--- src/rtl/rob_mem_port.sv ---
// Memory-side responder for ROB commit traffic: byte-serial store writes and deferred IO loads.
// All bus outputs are registered; mem_busy is decoded from the state register.
module rob_mem_port #(
    parameter logic [31:0] IO_ADDR = 32'h00030000,
    parameter logic [1:0]  IO_HI   = 2'b11
) (
    input  logic        clk,
    input  logic        rst,
    input  logic        rdy,
    input  logic        clear,
    input  logic        if_out_mem,
    input  logic [5:0]  out_mem_size,
    input  logic [31:0] out_mem_addr,
    input  logic [31:0] out_mem_data,
    input  logic        if_out_mem_io,
    output logic        if_stored,
    output logic        if_get_mem,
    output logic [31:0] data_mem,
    output logic        mem_busy,
    input  logic [7:0]  mem_din,
    input  logic        io_buffer_full,
    output logic [7:0]  mem_dout,
    output logic [31:0] mem_a,
    output logic        mem_wr
);

    typedef enum logic [2:0] {
        S_IDLE,
        S_STORE,
        S_IOLD_ADDR,
        S_IOLD_DATA,
        S_DONE
    } state_t;

    state_t      r_state, w_state_nxt;
    logic [31:0] r_addr, w_addr_nxt;
    logic [31:0] r_data, w_data_nxt;
    logic [1:0]  r_cnt, w_cnt_nxt;
    logic [1:0]  r_last, w_last_nxt;
    logic [31:0] r_mem_a, w_mem_a_nxt;
    logic [7:0]  r_mem_dout, w_mem_dout_nxt;
    logic        r_mem_wr, w_mem_wr_nxt;
    logic        r_stored, w_stored_nxt;
    logic        r_get, w_get_nxt;
    logic [31:0] r_data_mem, w_data_mem_nxt;

    logic        w_hold;
    logic [31:0] w_shifted;

    // Stores into the IO region stall while the IO output buffer is full.
    assign w_hold    = (r_addr[17:16] == IO_HI) && io_buffer_full;
    assign w_shifted = r_data >> {r_cnt, 3'b000};

    always_comb begin
        w_state_nxt    = r_state;
        w_addr_nxt     = r_addr;
        w_data_nxt     = r_data;
        w_cnt_nxt      = r_cnt;
        w_last_nxt     = r_last;
        w_mem_a_nxt    = r_mem_a;
        w_mem_dout_nxt = r_mem_dout;
        w_mem_wr_nxt   = 1'b0;
        w_stored_nxt   = 1'b0;
        w_get_nxt      = 1'b0;
        w_data_mem_nxt = r_data_mem;
        case (r_state)
            S_IDLE: begin
                if (!clear) begin
                    if (if_out_mem) begin
                        w_addr_nxt  = out_mem_addr;
                        w_data_nxt  = out_mem_data;
                        w_cnt_nxt   = '0;
                        w_last_nxt  = (out_mem_size == 6'd1) ? 2'd0 :
                                      (out_mem_size == 6'd2) ? 2'd1 : 2'd3;
                        w_state_nxt = S_STORE;
                    end else if (if_out_mem_io) begin
                        w_mem_a_nxt = IO_ADDR;
                        w_state_nxt = S_IOLD_ADDR;
                    end
                end
            end
            S_STORE: begin
                if (!w_hold) begin
                    w_mem_a_nxt    = r_addr + {30'b0, r_cnt};
                    w_mem_dout_nxt = w_shifted[7:0];
                    w_mem_wr_nxt   = 1'b1;
                    w_cnt_nxt      = r_cnt + 2'd1;
                    if (r_cnt == r_last)
                        w_state_nxt = S_DONE;
                end
            end
            S_DONE: begin
                w_stored_nxt = 1'b1;
                w_state_nxt  = S_IDLE;
            end
            S_IOLD_ADDR: begin
                w_state_nxt = clear ? S_IDLE : S_IOLD_DATA;
            end
            S_IOLD_DATA: begin
                if (!clear) begin
                    w_data_mem_nxt = {24'b0, mem_din};
                    w_get_nxt      = 1'b1;
                end
                w_state_nxt = S_IDLE;
            end
            default: w_state_nxt = S_IDLE;
        endcase
    end

    always_ff @(posedge clk or negedge rst) begin
        if (!rst) begin
            r_state    <= S_IDLE;
            r_addr     <= '0;
            r_data     <= '0;
            r_cnt      <= '0;
            r_last     <= '0;
            r_mem_a    <= '0;
            r_mem_dout <= '0;
            r_mem_wr   <= 1'b0;
            r_stored   <= 1'b0;
            r_get      <= 1'b0;
            r_data_mem <= '0;
        end else if (!rdy) begin
            // Freeze: everything holds except the write strobe, so no byte is written twice.
            r_mem_wr <= 1'b0;
        end else begin
            r_state    <= w_state_nxt;
            r_addr     <= w_addr_nxt;
            r_data     <= w_data_nxt;
            r_cnt      <= w_cnt_nxt;
            r_last     <= w_last_nxt;
            r_mem_a    <= w_mem_a_nxt;
            r_mem_dout <= w_mem_dout_nxt;
            r_mem_wr   <= w_mem_wr_nxt;
            r_stored   <= w_stored_nxt;
            r_get      <= w_get_nxt;
            r_data_mem <= w_data_mem_nxt;
        end
    end

    assign if_stored  = r_stored;
    assign if_get_mem = r_get;
    assign data_mem   = r_data_mem;
    assign mem_a      = r_mem_a;
    assign mem_dout   = r_mem_dout;
    assign mem_wr     = r_mem_wr;
    assign mem_busy   = (r_state != S_IDLE);

endmodule
--- config.mk ---
export PLATFORM = asap7
export DESIGN_NAME = rob_mem_port
export DESIGN_NICKNAME = d
export VERILOG_FILES = /design/src/rtl/rob_mem_port.sv
export SDC_FILE = /design/constraint.sdc
export NUM_CORES = 1
export LEC_CHECK = 0
export BUFFER_PORTS_ARGS = -buffer_cell BUFx2_ASAP7_75t_R
export CAP_MARGIN = 20
export CORE_ASPECT_RATIO = 0.75
export CORE_UTILIZATION = 35
export CORNER = BC
export DETAILED_ROUTE_END_ITERATION = 12
export GPL_TIMING_DRIVEN = 0
export SYNTH_ARGS = -nofsm -noshare
export SYNTH_HDL_FRONTEND = slang
export SYNTH_SLANG_ARGS = --single-unit
--- constraint.sdc ---
# times in ps, capacitances in fF
create_clock -name clk -period 403 [get_ports clk]
set_clock_uncertainty 10 [all_clocks]
set_input_delay 60.45 -clock clk [delete_from_list [all_inputs] [get_ports clk]]
set_output_delay 60.45 -clock clk [all_outputs]
set_load 2 [all_outputs]
==> results of run 1 <==
report_power, final:
group	switching (uW)	internal, uW	total [uW]
clock	187	394	581
combinational	449	499	948
sequential	169	753	922
total	805	1650	2450
flip-flops by register name, summed over array words and instances, names as in the netlist:
| signal | cells |
|---|---|
| mem_a | 32 |
| r_addr | 32 |
| r_data | 32 |
| data_mem | 8 |
| mem_dout | 8 |
| r_state | 3 |
| r_cnt | 2 |
| r_last | 2 |
| if_get_mem | 1 |
| if_stored | 1 |
| mem_wr | 1 |
layer usage:
metal,routed length (um),GRT usage,vias up
M4,242,0.0361,102
M7,0,0,-
M2,948,0.212,3762
M3,898,0.138,446
M5,98,0.0280,0
M6,0,0,0
M1,-,-,2595
kinds of logic after synthesis:
logic type	share of synthesized area
compound gates	0.178
xor+xnor	0.0216
fa+ha+maj	0.00376
buf+inv	0.0932
flops	0.518
other cells	0.000980
simple gates	0.184
final timing paths:
kind	slack, ps	end	from
setup / recovery	52	mem_a[31]	r_cnt[1]
hold / removal	4	r_addr[28]	out_mem_addr[28]
setup reg to reg	52	mem_a[31]	r_cnt[1]
hold reg to reg	29	mem_a[16]	mem_a[16]
max in group asynchronous	326	mem_a[6]	rst
min in group asynchronous	16	data_mem[2]	rst
metrics by stage:
stage                     hold slack, ps  power [uW]
after floorplan                     27.0        1640
after global placement              28.1        1860
after detailed placement            28.5        1870
after CTS                          0.266        2460
after global routing              0.0151        2540
final                               3.68        2450
area by class of cell:
class	instances	area, sq um	share of cell area
repair buffers	197	14.9	0.125
plain buffers	61	4.69	0.0394
multi-input cells	347	34.6	0.290
inverters	83	3.63	0.0304
clock inverters	2	0.160	0.00134
tie cells	146	6.39	0.0535
well taps	100	2.92	0.0244
clock buffers	29	5.72	0.0479
flip-flops and latches	122	46.2	0.388
worst register-to-register path, stage by stage, from the launching register on:
cell	delay, ps
DFFASRHQNx1	49
BUFx2	27
INVx1	34
FAx1	43
OR4x1	35
BUFx6f	17
OR4x1	41
OR4x1	38
XOR2x2	27
AO22x1	15
timing repair:
| item | CTS | global route |
|---|---|---|
| endpoints found under the hold margin | 50 | 16 |
| hold buffers | 43 | 16 |
| setup buffers | 0 | 0 |
synthesized netlist by cell type, types with 10 or more instances:
library cell and instances:
AO32x1 21, BUFx2 56, INVx1 83, NOR2x1 58, AO21x1 72, DFFASRHQNx1 122, OR3x1 23, OAI21x1 10
OA21x2 19, AND2x2 14, NAND2x1 42, OA211x2 16, OR4x1 18
==> results.ini, run 1 <==
[yosys]
ys.flop_type=DFFASRHQNx1
netlist_area_sq_um=89.3
synth.distinct_cells=35
yosysTopAreaCell=DFFASRHQNx1
ys_seq_elements=122
synthArstFlopShare=1.00
synth_area_leaders=DFFASRHQNx1 (52%), AO21x1 (7.1%), NOR2x1 (5.7%)
ys_warn_count=1
yosysTopAreaCellShare=0.518
synth-seq-area-share=0.518
synthCells=615
avgSynthCellArea_sq_um=0.145

[worst_setup_path]
reg2reg_depth=9
cp-end-kind=flop
crit_top_cell=OR4x1
worstSetupStartpointType=flop
crit_arrival_ps=387
cp.depth=9
crit_family=simple AND/OR/NAND/NOR gates
crit_path_top_delay_cell=DFFASRHQNx1
path_class=flop to flop
cp_max_fo=10
cpPeakStageDelay_ps=49
path_buf_inv=3
crit_required_ps=438
cp_cell_sequence=BUFx2, INVx1, FAx1, OR4x1, BUFx6f, OR4x1, OR4x1, XOR2x2, AO22x1

[finish]
insertedDiodeCount=0
drive_gt1_frac=0.374
final_core_util=0.480
fin_cells=1087
layout_common_cells=BUFx2 (251), DFFASRHQNx1 (122), TIEHIx1 (122)
area_delta_synth_final_pct=33.6
fin_nets=1061
design_area_sq_um=119
fill_cells=1359
final_common_cell=BUFx2

[power_and_ir_drop]
power.density_nw_per_um2=20500
leakagePower_uw=0.0582
ir_worst_vdd_mv=3.79

[drt]
detail-route-antenna-nets=0
drc=0
drtPass1Iterations=3
wl_mm=2.19
vias=6905
viasPerCell=6.35
wire_per_inst_um=2.01
first_iter_violations=147

[sta]
grt_setup_unrepaired=false
final_hold_viol_count=0
maxSlewHeadroom=0.680
finalSetupViolCount=0
fmax_mhz=2850
tightest_slew_ps=103
post-route-period-util=0.872
tns_ps=0
slew_viol_final=0
fin_crit_ps=351
setup_slack_ps=51.6

[clocking]
h-tree-depth=4
cts_tree=done
clkTransAtPathRegs_ps=11
clock_latency_ps=62
cts_buffer_depth=2
cts.sinks=122
cts-resized-gates=0
cts_made_buffers=17
cts.root.buffer_cell=BUFx4

[floorplan]
start_util=0.359
core-area_sq_um=249
num_rows=50
die_w_um=20.4
die_area_sq_um=324
ios=161
die_h_um=15.8

[grt]
globalRoute.totalOverflow=0
grt_pass1_vias=6397
grt_pass1_wl_mm=3.31
grt_use_total=0.0832
grt_max_degree=58

[place]
dpl_worst_slack_ps=60.9
post-place-cells=997
place_area_sq_um=109
hpwlAfterDp_mm=1.62
portBuffers=136
gp_congestion=0.550

[flow_run]
max-cap-violations=0

[run_status]
outcome=completed

[hold_path]
holdPathStages=2
hold_path.class=input port to flop

Note: power is estimated with default switching activity, not from simulation.
==> run 2, diff against run 1 <==
--- a/config.mk
+++ b/config.mk
@@ -5,6 +5,7 @@
 export SDC_FILE = /design/constraint.sdc
 export NUM_CORES = 1
 export LEC_CHECK = 0
+export ABC_AREA = 1
 export BUFFER_PORTS_ARGS = -buffer_cell BUFx2_ASAP7_75t_R
 export CAP_MARGIN = 20
 export CORE_ASPECT_RATIO = 0.75
@@ -12,6 +13,7 @@
 export CORNER = BC
 export DETAILED_ROUTE_END_ITERATION = 12
 export GPL_TIMING_DRIVEN = 0
+export PLACE_DENSITY = 0.57
 export SYNTH_ARGS = -nofsm -noshare
 export SYNTH_HDL_FRONTEND = slang
 export SYNTH_SLANG_ARGS = --single-unit
==> run 2 against run 1 <==
  * Critical path depth is 1 lower
  * Largest power group unchanged
  * Wire length is 10% higher
  * Non-clock buffer count is 9 higher
  * Via count is 7.5% higher
  * Power is 3.2% higher
  * Sequential power is 2% higher
  * Final cell count is 11% higher
  * Critical endpoint is now mem_a[14]
  * Critical path type unchanged
  * Clock power is 9.3% lower
  * Flip-flop and latch count stayed put
  * Global-route usage is 0.054 points higher
  * Final area is 9.6% higher
==> results.ini, run 2 <==
[clocking]
h-tree-depth=4  ; unchanged
cts.root.buffer_cell=BUFx4
clkTransAtPathRegs_ps=11  ; about the same
postCtsSetupBuffers=0  ; unchanged
clock_latency_ps=64  ; +2 ps
cts_made_buffers=17  ; unchanged
cts.sinks=122  ; unchanged
cts_tree=done
cts_buffer_depth=2  ; unchanged

[place]
dpl_worst_slack_ps=105  ; +44.0 ps
gp_congestion=0.547  ; -0.53%
place_area_sq_um=120  ; +10%
portBuffers=136  ; unchanged
hpwlAfterDp_mm=1.84  ; +13%

[yosys]
ys_warn_count=1  ; unchanged
netlist_area_sq_um=99.9  ; +12%
yosysTopAreaCellShare=0.463  ; -0.0548
synth-seq-area-share=0.463  ; -0.0548
synth_area_leaders=DFFASRHQNx1 (46%), NOR2x1 (11%), AO21x1 (11%)
synthCells=711  ; +16%
synthArstFlopShare=1.00  ; unchanged
synth_commonest_cells=DFFASRHQNx1 (122), NOR2x1 (122), AO21x1 (120)
yosysTopAreaCell=DFFASRHQNx1
avgSynthCellArea_sq_um=0.140  ; -3.3%
synth.distinct_cells=39  ; +11%
ys_seq_elements=122  ; unchanged
ys.flop_type=DFFASRHQNx1

[finish]
area_delta_synth_final_pct=30.9
drive_gt1_frac=0.322  ; -0.0517
fill_cells=1553  ; +14%
insertedDiodeCount=0  ; unchanged
layout_common_cells=BUFx2 (250), NOR2x1 (122), DFFASRHQNx1 (122), TIEHIx1 (122), AO21x1 (120)
design_area_sq_um=131  ; +9.6%
register_area_sq_um=46.2  ; unchanged
fin_nets=1172  ; +10%
final_common_cell=BUFx2
multi_input_area_sq_um=44.9  ; +30%

[drt]
wire_per_inst_um=2.00  ; -0.81%
detail-route-antenna-nets=0  ; unchanged
highest_layer=M5
wl_m4_um=186  ; -23%
drtPass1Iterations=3  ; unchanged
drc=0  ; unchanged
wl_mm=2.41  ; +10%
viasPerCell=6.16  ; -3.0%
m2_length_mm=1.10  ; +16%
dr_wl_m3_um=998  ; +11%
vias=7425  ; +7.5%
first_iter_violations=164  ; +12%

[power_and_ir_drop]
internal-power_uw=1550  ; -5.7%
pwr-share-comb=0.420  ; +0.033
p_sw_uw=975  ; +21%
power.density_nw_per_um2=19300  ; -5.9%
p_clk_frac=0.208  ; -0.029
power_switching_share=0.386  ; +0.0574
leakagePower_uw=0.0636  ; +9.2%
p_total_uw=2530  ; +3.2%
p_seq_frac=0.371  ; -0.005
ir_worst_vdd_mv=3.82  ; +0.67%

[worst_setup_path]
cp_cell_sequence=INVx1, FAx1, NOR2x2, NAND2x2, NOR2x2, NAND3x2, XNOR2x2, OAI21x1
reg2reg_from=r_cnt[1]
crit_required_ps=441  ; +2 ps
cpPeakStageDelay_ps=46  ; -3 ps
rrSetupSlack_ps=103  ; +51 ps
r2r_end=mem_a[14]
path_class=flop to flop
crit_arrival_ps=338  ; -49 ps
cp-end-kind=flop
worstSetupStartpointType=flop
crit_top_cell=NOR2x2
crit_path_top_delay_cell=DFFASRHQNx1
reg2reg_depth=8  ; -1
cp_max_fo=10  ; unchanged

[floorplan]
ios=161  ; unchanged
die_h_um=16.6  ; +5.0%
core-area_sq_um=278  ; +12%
num_rows=53  ; +6.0%
die_w_um=21.5  ; +5.2%
die_area_sq_um=358  ; +10%
start_util=0.359  ; about the same

[sta]
tns_ps=0  ; unchanged
holdWs_ps=7.26  ; +3.58 ps
fin_crit_ps=300  ; -51.3 ps
post-route-period-util=0.745  ; -0.127
final_hold_viol_count=0  ; unchanged
tightest_slew_ps=73.1  ; -29.4 ps
setup_slack_ps=103  ; +51.3 ps
fmax_mhz=3330  ; +17%
grt_setup_unrepaired=false
slew_viol_final=0  ; unchanged
finalSetupViolCount=0  ; unchanged
maxSlewHeadroom=0.772  ; +0.0920

[grt]
grt_max_degree=48  ; -17%
grt_use_total=0.0837  ; +0.000535
grt_pass1_vias=6957  ; +8.8%
globalRoute.totalOverflow=0  ; unchanged
grt_pass1_wl_mm=3.70  ; +12%

[hold_path]
whs_endpoint=r_last[0]
hp-start=out_mem_size[1]
hold_path.class=input port to flop
holdPathStages=3  ; +1

[run_status]
outcome=completed

[flow_run]
max-cap-violations=0  ; unchanged

run 2: logic make-up (layout without fill, tap and decap cells):
kind of cell               after synthesis  after routing  share of synthesized area
xor gates and xnor gates                14             14                     0.0225
other                                    2            146                   0.000876
and+or+nand+nor                        225            225                      0.219
adders and majority gates                1              1                    0.00204
buffers and inverters                  140            384                     0.0861
AOI/OAI and AO/OA                      207            207                      0.207
DFF                                    122            122                      0.463
run 2: area by class of cell:
| class | count | share of cell area |
|---|---|---|
| flip-flops and latches | 122 | 0.354 |
| multi-input cells | 447 | 0.344 |
| repair buffers | 212 | 0.124 |
| tie cells | 146 | 0.0489 |
| plain buffers | 55 | 0.0361 |
| clock buffers | 21 | 0.0325 |
| inverters | 85 | 0.0297 |
| well taps | 106 | 0.0237 |
| clock inverters | 11 | 0.00747 |
run 2: how the worst max path moves through the flow:
stage	start	to	slack, ps	cells after the start
6_report	r_cnt[1]	mem_a[14]	103	8
5_1_grt	r_cnt[1]	mem_a[14]	87	8
4_1_cts	r_cnt[1]	mem_a[14]	103	8
3_5_place_dp	r_cnt[1]	mem_a[14]	105	8
3_3_place_gp	r_cnt[1]	mem_a[14]	108	8
2_1_floorplan	r_cnt[1]	mem_a[14]	139	8
run 2: power by group through the flow:
| stage | Clock (uW) | Combinational (uW) | Sequential, uW |
|---|---|---|---|
| after floorplan | 0 | 854 | 916 |
| after global placement | 0 | 1040 | 951 |
| after detailed placement | 0 | 1050 | 949 |
| after CTS | 534 | 1070 | 940 |
| after global routing | 549 | 1120 | 953 |
| final | 527 | 1060 | 939 |
run 2: repair_timing:
action / in CTS / in global routing
hold endpoints to repair: 85 / 6
hold buffers: 67 / 6
resized for setup: 0 / 0
run 2: worst max-delay path: cells and delay by family (launching register included):
family	cells	cell delay [ps]
AO/OA/AOI/OAI	1	9
XOR/XNOR	1	30
adder cells (fa/ha/maj)	1	45
buffers and inverters	1	34
flip-flops	1	46
AND/OR/NAND/NOR	4	103
run 2: stage by stage:
stage                     instances   util
after floorplan                 855      -
after global placement         1097  0.428
after detailed placement       1100  0.432
after CTS                      1199  0.468
after global routing           1205  0.470
final                          1205  0.470
run 2: per-layer routing:
metal  vias to the layer above  track usage
M1                        2852            -
M2                        4067        0.218
M3                         384        0.140
M4                         122       0.0274
M5                           0       0.0312
M6                           0            0
M7                           -            0
==> run 3, diff against run 2 <==
--- a/config.mk
+++ b/config.mk
@@ -13,7 +13,7 @@
 export CORNER = BC
 export DETAILED_ROUTE_END_ITERATION = 12
 export GPL_TIMING_DRIVEN = 0
-export PLACE_DENSITY = 0.57
+export PLACE_DENSITY = 0.59
 export SYNTH_ARGS = -nofsm -noshare
 export SYNTH_HDL_FRONTEND = slang
 export SYNTH_SLANG_ARGS = --single-unit
==> constraint.sdc (replaced) <==
# times in ps, capacitances in fF
create_clock -name clk -period 240 [get_ports clk]
set_clock_uncertainty 10 [all_clocks]
set_input_delay 36 -clock clk [delete_from_list [all_inputs] [get_ports clk]]
set_output_delay 36 -clock clk [all_outputs]
set_load 2 [all_outputs]
==> run 3 against run 2 <==
  * The run now ends with negative setup slack unresolved
  * Die area is the same
  * Largest cell class unchanged
  * Clock power grew 60%
  * Hold slack lost 4.6 ps
  * Sequential power grew 67%
==> results.ini, run 3 (synthesis results as in run 2) <==
[worst_setup_path]
path_buf_inv=2  ; +1
crit_arrival_ps=278  ; -60 ps
cpPeakStageDelay_ps=48  ; about the same
worstSetupStartpointType=flop
cp_max_fo=7  ; -3
cp-end-kind=flop
cp_cell_sequence=INVx3, FAx1, NOR2x2, NAND2x2, NOR2x2, BUFx6f, NAND3x2, XNOR2x2, AOI21x1
crit_family=simple AND/OR/NAND/NOR gates
crit_path_top_delay_cell=DFFASRHQNx1
crit_required_ps=277  ; -164 ps
path_class=flop to flop
crit_top_cell=NOR2x2

[sta]
grt_setup_unrepaired=true
final_hold_viol_count=0  ; unchanged
slew_viol_final=0  ; unchanged
fin_crit_ps=241  ; -58.8 ps
finalSetupViolCount=3  ; +3
fmax_mhz=4140  ; +24%
holdWs_ps=2.71  ; -4.55 ps
setup_slack_ps=-1.30  ; -104 ps
maxSlewHeadroom=0.638  ; -0.134
tightest_slew_ps=116  ; +42.8 ps
post-route-period-util=1.01  ; +0.261
tns_ps=-2.74  ; -2.74 ps

[clocking]
clock_latency_ps=65  ; about the same
cts.sinks=122  ; unchanged
cts.root.buffer_cell=BUFx4
cts_tree=done
h-tree-depth=4  ; unchanged
cts_buffer_depth=2  ; unchanged
clkTransAtPathRegs_ps=11  ; about the same
cts_made_buffers=17  ; unchanged

[power_and_ir_drop]
p_seq_frac=0.347  ; -0.024
internal-power_uw=2820  ; +82%
p_sw_uw=1710  ; +75%
leakagePower_uw=0.0734  ; +15%
p_clk_frac=0.186  ; -0.022
power.density_nw_per_um2=31500  ; +63%
power_switching_share=0.377  ; -0.00839
pwr-share-comb=0.467  ; +0.047
ir_worst_vdd_mv=7.47  ; +96%

[place]
hpwlAfterDp_mm=1.83  ; -0.74%
portBuffers=136  ; unchanged
dpl_worst_slack_ps=-37.5  ; -142 ps
gp_congestion=0.557  ; +1.8%

[finish]
fill_cells=1610  ; +3.7%
insertedDiodeCount=0  ; unchanged
fin_nets=1345  ; +15%
drive_gt1_frac=0.423  ; +0.101
layout_common_cells=BUFx2 (401), DFFASRHQNx1 (122), TIEHIx1 (122)
area_delta_synth_final_pct=44.2
final_common_cell=BUFx2

[run_status]
outcome=finished, violations left
violations=negative setup slack

[floorplan]
ios=161  ; unchanged
die_w_um=21.5  ; unchanged
start_util=0.359  ; unchanged
die_h_um=16.6  ; unchanged
core-area_sq_um=278  ; unchanged
num_rows=53  ; unchanged
die_area_sq_um=358  ; unchanged

[hold_path]
hold_path.class=input port to flop

[drt]
drtPass1Iterations=3  ; unchanged
viasPerCell=5.90  ; -4.3%
wire_per_inst_um=1.86  ; -6.9%
wl_mm=2.56  ; +6.4%
drc=0  ; unchanged
vias=8128  ; +9.5%
detail-route-antenna-nets=0  ; unchanged
first_iter_violations=137  ; -16%

[grt]
grt_use_total=0.0896  ; +0.00586
grt_max_degree=51  ; +6.3%
grt_pass1_wl_mm=4.01  ; +8.4%
grt_pass1_vias=7961  ; +14%
globalRoute.totalOverflow=0  ; unchanged

[flow_run]
max-cap-violations=0  ; unchanged

## run 3: power by group through the flow
stage,Combinational [uW],Clock (uW),Sequential [uW]
2_1_floorplan,1440,0,1540
3_3_place_gp,1750,0,1600
3_5_place_dp,1770,0,1590
4_1_cts,2090,854,1570
5_1_grt,2220,877,1590
6_report,2120,842,1570
## run 3: path summary, 6_finish.rpt
check | to | cells past startpoint | slack [ps] | start
min | r_last[1] | 4 | 3 | out_mem_size[4]
max in group asynchronous | data_mem[0] | 6 | 155 | rst
max | mem_a[16] | 9 | -1 | r_cnt[1]
min reg2reg | mem_dout[6] | 1 | 28 | mem_dout[6]
min in group asynchronous | r_addr[9] | 5 | 9 | rst
max reg2reg | mem_a[16] | 9 | -1 | r_cnt[1]
## run 3: area by class of cell
type,instances,area (sq um),area share
Buffer,55,4.83,0.0335
Clock buffer,23,4.17,0.0290
Clock inverter,9,0.773,0.00536
Inverter,85,3.94,0.0273
Multi-Input combinational cell,447,45.4,0.315
Sequential cell,122,46.2,0.321
Tap cell,106,3.09,0.0215
Tie cell,146,6.39,0.0443
Timing Repair Buffer,385,29.2,0.203
## run 3: what timing repair did
item	in CTS	in global routing
setup endpoints to repair	23	44
hold buffers	220	2
setup buffers	12	13
gates cloned	0	0
endpoints found under the hold margin	108	2
gates resized for setup	4	7
pin swaps	5	9
## run 3: per-layer routing
layer,vias to the layer above,share of wire,routed length (um),global-route usage
M5,0,0.041,106,0.0278
M3,430,0.44,1120,0.160
M1,3197,-,-,-
M4,116,0.084,215,0.0263
M7,-,0,0,0
M2,4385,0.44,1120,0.228
M6,0,0,0,0
## run 3: worst min-delay path, stage by stage
cell and delay (ps):
BUFx2 11, INVx1 4, AND5x1 26, OAI22x1 7
## run 3: through the flow
| step | area [sq um] | instances | total power, uW | util |
|---|---|---|---|---|
| 3_5_place_dp | 120 | 1099 | 3360 | 0.431 |
| 6_report | 144 | 1378 | 4530 | 0.518 |
| 2_1_floorplan | 106 | 855 | 2980 | - |
| 3_3_place_gp | 119 | 1097 | 3350 | 0.429 |
| 4_1_cts | 142 | 1363 | 4520 | 0.512 |
| 5_1_grt | 144 | 1378 | 4690 | 0.518 |
